===== src/rtl/arb4_rr.sv =====
// Four-requester round-robin arbiter driving the select pair of a shared 4:1 mux.
// Define ARB4_BURST_LIMIT_EN to cap consecutive grant cycles per owner at BURST_MAX.
module arb4_rr #(
  parameter int unsigned BURST_MAX = 8
) (
  input  logic       clk,
  input  logic       rst,
  input  logic [3:0] req,
  output logic [3:0] gnt,
  output logic [1:0] sel,
  output logic       busy
);

  localparam logic [0:0] IDLE = 1'b0;
  localparam logic [0:0] OWN  = 1'b1;

  logic [0:0] state, state_n;
  logic [1:0] ptr, ptr_n;
  logic [3:0] gnt_n;
  logic [1:0] sel_n;
  logic       busy_n;
  logic [3:0] others_c;
  logic [1:0] win_c;
  logic       handover_c;

`ifdef ARB4_BURST_LIMIT_EN
  localparam int unsigned CW = (BURST_MAX > 1) ? $clog2(BURST_MAX) : 1;
  localparam logic [CW-1:0] CNT_LAST = CW'(BURST_MAX - 1);
  logic [CW-1:0] cnt, cnt_n;
`endif

  // First set bit of r scanning cyclically from p.
  function automatic logic [1:0] pick(input logic [3:0] r, input logic [1:0] p);
    logic [7:0] dbl;
    logic [3:0] rot;
    logic [1:0] off;
    dbl = {r, r};
    rot = dbl[p +: 4];
    if (rot[0])      off = 2'd0;
    else if (rot[1]) off = 2'd1;
    else if (rot[2]) off = 2'd2;
    else             off = 2'd3;
    return p + off;
  endfunction

  // sel doubles as the owner index while in OWN.
  always_comb begin
    state_n    = state;
    ptr_n      = ptr;
    gnt_n      = gnt;
    sel_n      = sel;
    busy_n     = busy;
    handover_c = 1'b0;
    win_c      = 2'd0;
    others_c   = req & ~gnt;
`ifdef ARB4_BURST_LIMIT_EN
    cnt_n      = cnt;
`endif
    case (state)
      IDLE: begin
        if (|req) begin
          win_c   = pick(req, ptr);
          state_n = OWN;
          gnt_n   = 4'b0001 << win_c;
          sel_n   = win_c;
          busy_n  = 1'b1;
`ifdef ARB4_BURST_LIMIT_EN
          cnt_n   = '0;
`endif
        end
      end
      default: begin
        handover_c = ~req[sel];
`ifdef ARB4_BURST_LIMIT_EN
        if ((cnt == CNT_LAST) && (|others_c)) handover_c = 1'b1;
`endif
        if (handover_c) begin
          ptr_n = sel + 2'd1;
          if (|others_c) begin
            win_c = pick(others_c, sel + 2'd1);
            gnt_n = 4'b0001 << win_c;
            sel_n = win_c;
`ifdef ARB4_BURST_LIMIT_EN
            cnt_n = '0;
`endif
          end else begin
            state_n = IDLE;
            gnt_n   = 4'b0000;
            busy_n  = 1'b0;
          end
        end else begin
`ifdef ARB4_BURST_LIMIT_EN
          if (cnt != CNT_LAST) cnt_n = cnt + CW'(1);
`endif
        end
      end
    endcase
  end

  always_ff @(posedge clk) begin
    if (rst) begin
      state <= IDLE;
      ptr   <= 2'd0;
      gnt   <= 4'b0000;
      sel   <= 2'd0;
      busy  <= 1'b0;
`ifdef ARB4_BURST_LIMIT_EN
      cnt   <= '0;
`endif
    end else begin
      state <= state_n;
      ptr   <= ptr_n;
      gnt   <= gnt_n;
      sel   <= sel_n;
      busy  <= busy_n;
`ifdef ARB4_BURST_LIMIT_EN
      cnt   <= cnt_n;
`endif
    end
  end

endmodule

===== config.mk =====
export PLATFORM = asap7
export DESIGN_NAME = arb4_rr
export DESIGN_NICKNAME = d
export VERILOG_FILES = /design/src/rtl/arb4_rr.sv
export SDC_FILE = /design/constraint.sdc
export NUM_CORES = 1
export LEC_CHECK = 0
export BUFFER_PORTS_ARGS = -buffer_cell BUFx2_ASAP7_75t_R
export CORE_ASPECT_RATIO = 1.2
export CORE_MARGIN = 1.2
export CORE_UTILIZATION = 58
export CORNER = TC
export DETAILED_ROUTE_END_ITERATION = 7
export PLACE_DENSITY = 0.87
export SYNTH_ARGS = -nofsm -noshare
export SYNTH_HDL_FRONTEND = slang
export SYNTH_SLANG_ARGS = --single-unit

===== constraint.sdc =====
# times in ps, capacitances in fF
create_clock -name clk -period 349 [get_ports clk]
set_input_delay 0 -clock clk [delete_from_list [all_inputs] [get_ports clk]]
set_output_delay 0 -clock clk [all_outputs]
set_load 5 [all_outputs]

==> flow_summary.yaml, run 1 <==
sta:
  slew_viol_final: 0
  max_slew_margin_pct: 64.9
  finalSetupViolCount: 0
  skew_ps: 2.26
  rsz0062_at_grt: "false"
  hold_viol_final: 0
  fmax_ghz: 3.41
  min_period_ps: 293
  period_share_pct: 83.9
  tightest_slew_ps: 112
  tns_ps: 0
clocking:
  clockBufferDepth: 2
  postCtsSetupRepairBufs: 0
  cts_tree: "built"
  ctsHoldBuffers: 2
  htreeDepth: 1
  clk_transition_reported_paths_ps: 21
  ctsResizeCount: 0
  clock_sinks: 10
  cts_root_buf: "BUFx2"
  cts_buffers: 3
  clkLatencyLatePin_ps: 41
detailed_routing:
  vias_per_cell: 7.10
  drc_errors: 0
  drt_iter0_drc: 44
  drt-m2-wl_um: 103
  wl_per_cell_um: 1.81
  num_vias: 1228
  wl_m3_um: 162
  drt-total-wl_um: 313
  first_pass_iters: 2
  final_antenna_net_count: 0
  dr_wl_m4_um: 35
  top_layer_used: "M5"
synth:
  ys_seq_area_share_pct: 20.7
  netlist.area_leader.share_pct: 20.7
  ys.warnings.count: 1
  syn_avg_cell_area_um2: 0.112
  syn_inst: 126
  synth.area.top_cells: "DFFHQNx1 21%, NAND2x1 9.9%, AO21x1 7.5%"
  synth-seq-cells: 10
  synth-async-reset-ratio_pct: 0
  synth-simple-area-share_pct: 29.5
  synth.most_common_cell: "NAND2x1"
  synth_cell_types: 31
  synth_adder_area_share_pct: 0
  netlist_area_um2: 14.1
  synth-xor-area-share_pct: 1.14
  synth_compound_area_share_pct: 35.5
  synthTopCellsByCount: "16 x NAND2x1, 14 x INVx1, 12 x AO21x1, 10 x DFFHQNx1"
  synth_comb_area_leader: "compound AO/OA/AOI/OAI gates"
  synth_nets: 132
  synth_top_cell_by_area: "DFFHQNx1"
  synth_ff_type: "DFFHQNx1"
die:
  core.rowCount: 19
  die-area_um2: 53.8
  coreArea_um2: 22.7
  ios: 13
  die_w_um: 6.90
  dieHeight_um: 7.80
  start_util_pct: 62.0
grt:
  first_global_vias: 1156
  overflow: 0
  gr-usage-all-layers_pct: 7.40
  grt_max_degree: 14
  grt_pass1_wl_um: 509
final_layout:
  layout.nets: 142
  layout-area-overhead-vs-synth_pct: 10.1
  drive_above_1_share_pct: 33.3
  antennaDiodeCount: 0
  fin_util_pct: 68.3
  finalInstanceArea_um2: 15.5
  fin_cells: 173
worst_hold_path:
  hp-class: "input port to flop"
  worst_hold_path.endpoint: "state"
  min_path_cells: 4
  min_from: "rst"
placed_design:
  place_congestion: 0.519
  place_hpwl_um: 240
  post_dp_cell_area_um2: 15.0
  placed_cells: 167
  port-buffer-count: 12
worst_setup_path:
  worstSetupEndpointType: "flop"
  reg2reg_to: "gnt[2]"
  crit_arrival_ps: 331
  required_ps: 387
  crit_slowest_cell: "DFFHQNx1"
  worstReg2RegStart: "sel[1]"
  critPathLaunch: "sel[1]"
  timing.setup.critical_path_class: "flop to flop"
  r2r_slack_ps: 56
  path_cells: "OA211x2, OA21x2, OR3x1, AND5x1, AO21x2"
  crit_path_max_fanout: 8
  cp_slowest_stage_delay_ps: 94
  cp-start-kind: "flop"
  reg2reg_depth: 5
pwr:
  finalPower_mw: 0.163
  peakVddDrop_uv: 3470
  power_density_mw_per_mm2: 10500
  power.leakage_nw: 11.3
job:
  max_cap_viol_count: 0
outcome:
  outcome: "finished, final reports clean"
==> power breakdown <==
group	leakage (nW)	total (mW)	internal, mW	switching [mW]
Combinational	8.64	0.0813	0.0379	0.0434
Sequential	2.27	0.0550	0.0424	0.0126
Clock	0.341	0.0268	0.0140	0.0128
Total	11.3	0.163	0.0943	0.0688
==> cells in the final DEF, fill, tap and decap left out <==
cell type	netlist	routed
OR4x1	1	1
AND3x1	5	5
OA21x2	5	5
INVx2	1	1
AOI221x1	2	2
AND5x1	1	1
BUFx4f	2	1
DFFHQNx1	10	10
OAI21x1	5	5
AO221x2	1	1
OR2x2	2	2
NAND2x1	16	16
AND2x2	6	6
AO21x1	12	12
XNOR2x2	1	1
AO32x1	3	3
AO21x2	1	1
NOR2x1	5	5
INVx1	14	14
OR3x1	8	8
AOI21x1	4	4
INVx8	1	1
NAND3x1	1	1
BUFx2	3	17
OA22x2	1	1
AO221x1	2	2
AND4x1	1	1
OA211x2	8	8
==> cell families (layout without fill, tap and decap cells) <==
family | count (synthesis) | count (layout)
flip-flops | 10 | 10
AND/OR/NAND/NOR | 46 | 46
XOR/XNOR | 1 | 1
AO/OA/AOI/OAI | 44 | 44
buffers and inverters | 25 | 34
==> area by class of cell <==
type                    count  area [um2]
flip-flops and latches     10        2.92
repair buffers             14        1.02
clock buffers               4       0.335
well taps                  38        1.11
multi-input cells          91        9.32
fillers                   126        7.20
inverters                  16       0.816
==> how the worst max path moves through the flow <==
| stage | endpoint | slack [ps] | cells after the start |
|---|---|---|---|
| global route | gnt[2] | 51 | 6 |
| floorplan | gnt[2] | 90 | 7 |
| global placement | gnt[1] | 62 | 5 |
| CTS | gnt[2] | 59 | 6 |
| finish | gnt[2] | 56 | 5 |
| detailed placement | gnt[2] | 61 | 6 |
==> sequential cells by signal (all words and copies together), names as in the netlist <==
| register | cells |
|---|---|
| ptr | 2 |
| state | 1 |
| busy | 1 |
| sel | 2 |
| gnt | 4 |
==> metal layers <==
metal  vias up  global-route usage (%)
M1         460                       -
M2         657                    13.8
M3          98                    16.5
M4          13                    2.35
M5           0                    3.07
M6           0                       0
M7           -                       0
==> critical path, delay by kind of cell, from the launching register on <==
| family | cells | cell delay [ps] |
|---|---|---|
| compound gates | 3 | 129 |
| flops | 1 | 94 |
| simple gates | 2 | 64 |
==> through the flow <==
| stage | setup slack [ps] | hold slack [ps] |
|---|---|---|
| final | 56.0 | 1.98 |
| after global placement | 61.8 | 19.7 |
| after global routing | 51.0 | 0.676 |
| after floorplan | 90.3 | -5.29 |
| after CTS | 59.0 | 2.14 |
| after detailed placement | 60.7 | 20.8 |
No activity file was read; power rests on OpenSTA's default activity.
==> inputs of run 2 (changes only) <==
Settings changed: ABC_AREA set to 1, CORE_UTILIZATION 58 to 54, PLACE_DENSITY 0.87 to 0.84.
Clock period 349 ps to 251 ps, I/O delays scaled along.
==> run 2 against run 1 <==
Net effect:
- the flow now finishes with violations (negative setup slack)
- combinational power rose to 5.7 times the previous value
- maximum frequency up 4.9%
- synthesized cell count up 47%
- synthesized area up 47%
- count of clock-buffer cells in the layout unchanged
- register-to-register slack worse by 84 ps
- critical path type unchanged
- sequential share of layout area down 7.1 points
- power rose to 3.6 times the previous value
- final area up 60%
==> flow_summary.yaml, run 2 <==
outcome:
  outcome: "finished, violations left"
  violations: "negative setup slack"
synth:
  synthTopCellsByCount: "32 x AOI21x1, 26 x NAND2x1, 19 x INVx1, 19 x NOR2x1, 18 x OAI21x1"
  synth-seq-cells: 10
  syn_avg_cell_area_um2: 0.112
  netlist_area_um2: 20.7
  netlist.area_leader.share_pct: 18.0
  ys_seq_area_share_pct: 14.1
  synth_cell_types: 27
  ys.warnings.count: 1
  synth.most_common_cell: "AOI21x1"
  synth.area.top_cells: "AOI21x1 18%, DFFHQNx1 14%, NAND2x1 11%"
  synth-async-reset-ratio_pct: 0
  synth_ff_type: "DFFHQNx1"
  synth_nets: 191
  synth_top_cell_by_area: "AOI21x1"
  syn_inst: 185
die:
  die-area_um2: 74.1
  die_w_um: 8.06
  dieHeight_um: 9.19
  start_util_pct: 57.0
  core.rowCount: 24
  ios: 13
  coreArea_um2: 36.4
grt:
  grt_pass1_wl_um: 697
  first_global_vias: 1590
  gr-usage-all-layers_pct: 6.95
  overflow: 0
  grt_max_degree: 12
clocking:
  htreeDepth: 1
  cts_buffers: 3
  clockBufferDepth: 2
  cts_tree: "built"
  cts_root_buf: "BUFx2"
  clkLatencyLatePin_ps: 40
  clock_sinks: 10
  clk_transition_reported_paths_ps: 22
final_layout:
  layout.nets: 228
  drive_above_1_share_pct: 36.7
  top_regs: "gnt (4), ptr (2), sel (2)"
  final_common_cell: "AOI21x1"
  top_register: "gnt"
  antennaDiodeCount: 0
  largest_reg_flops: 4
  layout-area-overhead-vs-synth_pct: 20.0
  finalInstanceArea_um2: 24.9
  final_cell_mix: "32 x AOI21x1, 25 x NAND2x1, 24 x BUFx3, 19 x INVx1"
sta:
  skew_ps: 2.22
  fmax_ghz: 3.58
  rsz0062_at_grt: "true"
  slew_viol_final: 0
  max_slew_margin_pct: 78.6
  tns_ps: -164
  hold_viol_final: 0
  finalSetupViolCount: 8
  hold_slack_ps: 5.54
  setup_slack_ps: -28.4
  tightest_slew_ps: 68.5
  period_share_pct: 111
  min_period_ps: 279
detailed_routing:
  drc_errors: 0
  final_antenna_net_count: 0
  vias_per_cell: 5.98
  drt_iter0_drc: 41
  drt-total-wl_um: 399
  first_pass_iters: 2
  wl_per_cell_um: 1.48
  num_vias: 1608
pwr:
  peakVddDrop_uv: 10700
  power_density_mw_per_mm2: 23500
  power.leakage_nw: 19.7
worst_hold_path:
  min_path_cells: 4
  min_from: "rst"
  hp-class: "input port to flop"
  worst_hold_path.endpoint: "gnt[1]"
placed_design:
  place_congestion: 0.483
  port-buffer-count: 12
  post_dp_cell_area_um2: 24.1
  place_hpwl_um: 345
worst_setup_path:
  timing.setup.critical_path_class: "flop to flop"
  crit_arrival_ps: 316
  cpMostUsedCell: "OAI21x1"
  cp_top_family: "simple AND/OR/NAND/NOR gates"
  r2r_slack_ps: -28
  worstSetupEndpointType: "flop"
  crit_buf_inv: 1
  crit_slowest_cell: "DFFHQNx1"
  path_cells: "BUFx6f, XOR2x2, OAI21x1, NAND2x2, NAND3x1, NAND2x1, NOR2x1, OAI21x1, AOI21x1"
  worstReg2RegStart: "sel[0]"
  crit_path_max_fanout: 11
  cp-start-kind: "flop"
  reg2reg_to: "gnt[3]"
  reg2reg_depth: 9
  required_ps: 287
  cp_slowest_stage_delay_ps: 59
job:
  max_cap_viol_count: 0
[run 2: kinds of logic after synthesis]
group           Yosys count  synth area share [%]
simple gates             67                  33.2
compound gates           65                  35.3
buf+inv                  39                  14.3
flops                    10                  14.1
xor+xnor                  4                  3.16
[run 2: timing repair]
action                     CTS  global route
setup buffers                0             1
gates resized for setup      6             0
pin swaps                    6             4
gates cloned                 0             0
setup endpoints to repair    8             9
hold buffers                 2             0
hold endpoints to repair     6             0
[run 2: report_power, final]
group          switching (mW)  total [mW]  internal (mW)
Clock                  0.0178      0.0373         0.0195
Combinational           0.283       0.465          0.182
Sequential             0.0154      0.0828         0.0674
Total                   0.316       0.585          0.269
[run 2: layout make-up]
cell class | instances | area [um2]
inverters | 29 | 1.47
well taps | 48 | 1.40
clock buffers | 4 | 0.335
flip-flops and latches | 10 | 2.92
multi-input cells | 136 | 15.1
fillers | 190 | 11.5
repair buffers | 42 | 3.70
[run 2: worst max path at each step]
| stage | cells after the start | slack, ps | endpoint | from |
|---|---|---|---|---|
| 5_1_grt | 9 | -40 | gnt[3] | sel[0] |
| 3_5_place_dp | 8 | -27 | sel[1] | sel[1] |
| 6_report | 9 | -28 | gnt[3] | sel[0] |
| 2_1_floorplan | 11 | -17 | gnt[1] | sel[0] |
| 4_1_cts | 9 | -26 | gnt[3] | sel[0] |
| 3_3_place_gp | 7 | -26 | gnt[0] | sel[1] |
[run 2: worst register-to-register path: cells and delay by family, from the launching register on]
family,cells,stage delay [ps]
xor gates and xnor gates,1,50
buffers and inverters,1,30
and+or+nand+nor,4,84
AOI/OAI and AO/OA,3,52
DFF,1,59
[run 2: metrics by stage]
stage          power, mW  utilization (%)  cells  setup slack (ps)
2_1_floorplan      0.470                -    185             -16.9
3_3_place_gp       0.532             66.1    262             -25.8
3_5_place_dp       0.538             66.1    262             -27.3
4_1_cts            0.579             68.1    268             -25.7
5_1_grt            0.610             68.4    269             -40.4
6_report           0.585             68.4    269             -28.4
[run 2: metal layers]
metal	share of wire (%)	global-route usage (%)	routed length, um
M7	0	0	0
M6	0	0	0
M5	1.0	1.05	4
M4	6.0	1.20	24
M3	54	15.9	217
M2	38	14.7	152
==> inputs of run 3 (changes only) <==
Settings changed: RECOVER_POWER set to 100, SLEW_MARGIN set to 25.
==> run 3 against run 2 <==
Net effect:
- the run still ends with negative setup slack unresolved
- critical path depth unchanged
- final area down 0.18%
- die area unchanged
- first-iteration DRC count down 34%
- routed wire length unchanged
- setup slack worse by 0.25 ps
- count of clock-buffer cells in the layout unchanged
- critical endpoint unchanged
==> flow_summary.yaml, run 3 (same netlist as run 2, synthesis figures left out) <==
grt:
  overflow: 0
  first_global_vias: 1590
  grt_pass1_wl_um: 697
  grt_max_degree: 12
  gr-usage-all-layers_pct: 6.95
die:
  dieHeight_um: 9.19
  coreArea_um2: 36.4
  die-area_um2: 74.1
  ios: 13
  start_util_pct: 57.0
  die_w_um: 8.06
  core.rowCount: 24
detailed_routing:
  vias_per_cell: 5.96
  wl_per_cell_um: 1.48
  num_vias: 1602
  drc_errors: 0
  final_antenna_net_count: 0
  drt-total-wl_um: 399
  first_pass_iters: 2
  drt_iter0_drc: 27
sta:
  setup_slack_ps: -28.7
  rsz0062_at_grt: "true"
  slew_viol_final: 0
  tns_ps: -165
  finalSetupViolCount: 8
  min_period_ps: 280
  skew_ps: 2.35
  hold_viol_final: 0
  period_share_pct: 111
  max_slew_margin_pct: 78.7
  tightest_slew_ps: 68.3
  fmax_ghz: 3.58
clocking:
  htreeDepth: 1
  cts_buffers: 3
  cts_tree: "built"
  clockBufferDepth: 2
  clk_transition_reported_paths_ps: 22
  clock_sinks: 10
  clkLatencyLatePin_ps: 40
  cts_root_buf: "BUFx2"
pwr:
  power.leakage_nw: 19.6
  power_density_mw_per_mm2: 23500
  peakVddDrop_uv: 10700
  finalPower_mw: 0.583
final_layout:
  fill_cells: 193
  fin_util_pct: 68.3
  top_register: "gnt"
  final_common_cell: "AOI21x1"
  final_cell_mix: "32 x AOI21x1, 25 x NAND2x1, 21 x BUFx3, 20 x BUFx2, 19 x INVx1"
  largest_reg_flops: 4
  layout-area-overhead-vs-synth_pct: 19.7
  layout.nets: 228
  antennaDiodeCount: 0
  drive_above_1_share_pct: 36.7
  top_regs: "gnt (4), ptr (2), sel (2)"
  fin_cells: 269
  finalInstanceArea_um2: 24.8
worst_hold_path:
  hp-class: "input port to flop"
worst_setup_path:
  cp-start-kind: "flop"
  worstSetupEndpointType: "flop"
  timing.setup.critical_path_class: "flop to flop"
  crit_path_max_fanout: 11
  crit_arrival_ps: 316
  required_ps: 287
placed_design:
  place_hpwl_um: 345
  place_congestion: 0.483
  post_dp_cell_area_um2: 24.1
  port-buffer-count: 12
  placed_cells: 262
outcome:
  violations: "negative setup slack"
  outcome: "finished, violations left"
job:
  max_cap_viol_count: 0
## run 3: routing by layer
metal / GRT usage (%) / routed length [um] / vias to the layer above
M1: - / - / 662
M2: 14.7 / 155 / 877
M3: 15.9 / 218 / 55
M4: 1.20 / 21 / 8
M5: 1.05 / 4 / 0
M6: 0 / 0 / 0
M7: 0 / 0 / -
## run 3: through the flow
stage | worst slack [ps] | hold slack [ps]
2_1_floorplan | -16.9 | 20.4
3_3_place_gp | -25.8 | 24.4
3_5_place_dp | -27.3 | 24.3
4_1_cts | -25.7 | 4.55
5_1_grt | -40.4 | 5.23
6_report | -28.7 | 6.06
## run 3: where the power goes
group          internal, mW  leakage [nW]  switching (mW)  total [mW]
Clock                0.0195         0.341          0.0179      0.0374
Sequential           0.0674          2.27          0.0152      0.0826
Combinational         0.180          17.0           0.283       0.463
## run 3: critical path: stages (launching register included)
cell	delay, ps
DFFHQNx1	59
BUFx6f	30
XOR2x2	48
OAI21x1	20
NAND2x2	20
NAND3x1	14
NAND2x1	24
NOR2x1	25
OAI21x1	19
AOI21x1	12
## run 3: area by class of cell
type	instances	area, um2	area share (%)
multi-input combinational	136	15.1	60.6
clock buffer	4	0.335	1.35
tap	48	1.40	5.63
inverter	29	1.47	5.93
timing repair buffer	42	3.66	14.7
sequential	10	2.92	11.7
## run 3: worst paths after layout
path | from | endpoint | slack, ps | cells past startpoint
min reg2reg | busy | busy | 67 | 2
max | sel[0] | gnt[3] | -29 | 9
max reg2reg | sel[0] | gnt[3] | -29 | 9
min | rst | gnt[1] | 6 | 4
## run 3: what timing repair did
action	CTS	global route
gates resized for setup	6	0
gates cloned	0	0
hold buffers	2	0
pin swaps	6	4
endpoints found under the hold margin	6	0
setup endpoints to repair	8	9
setup buffers	0	1
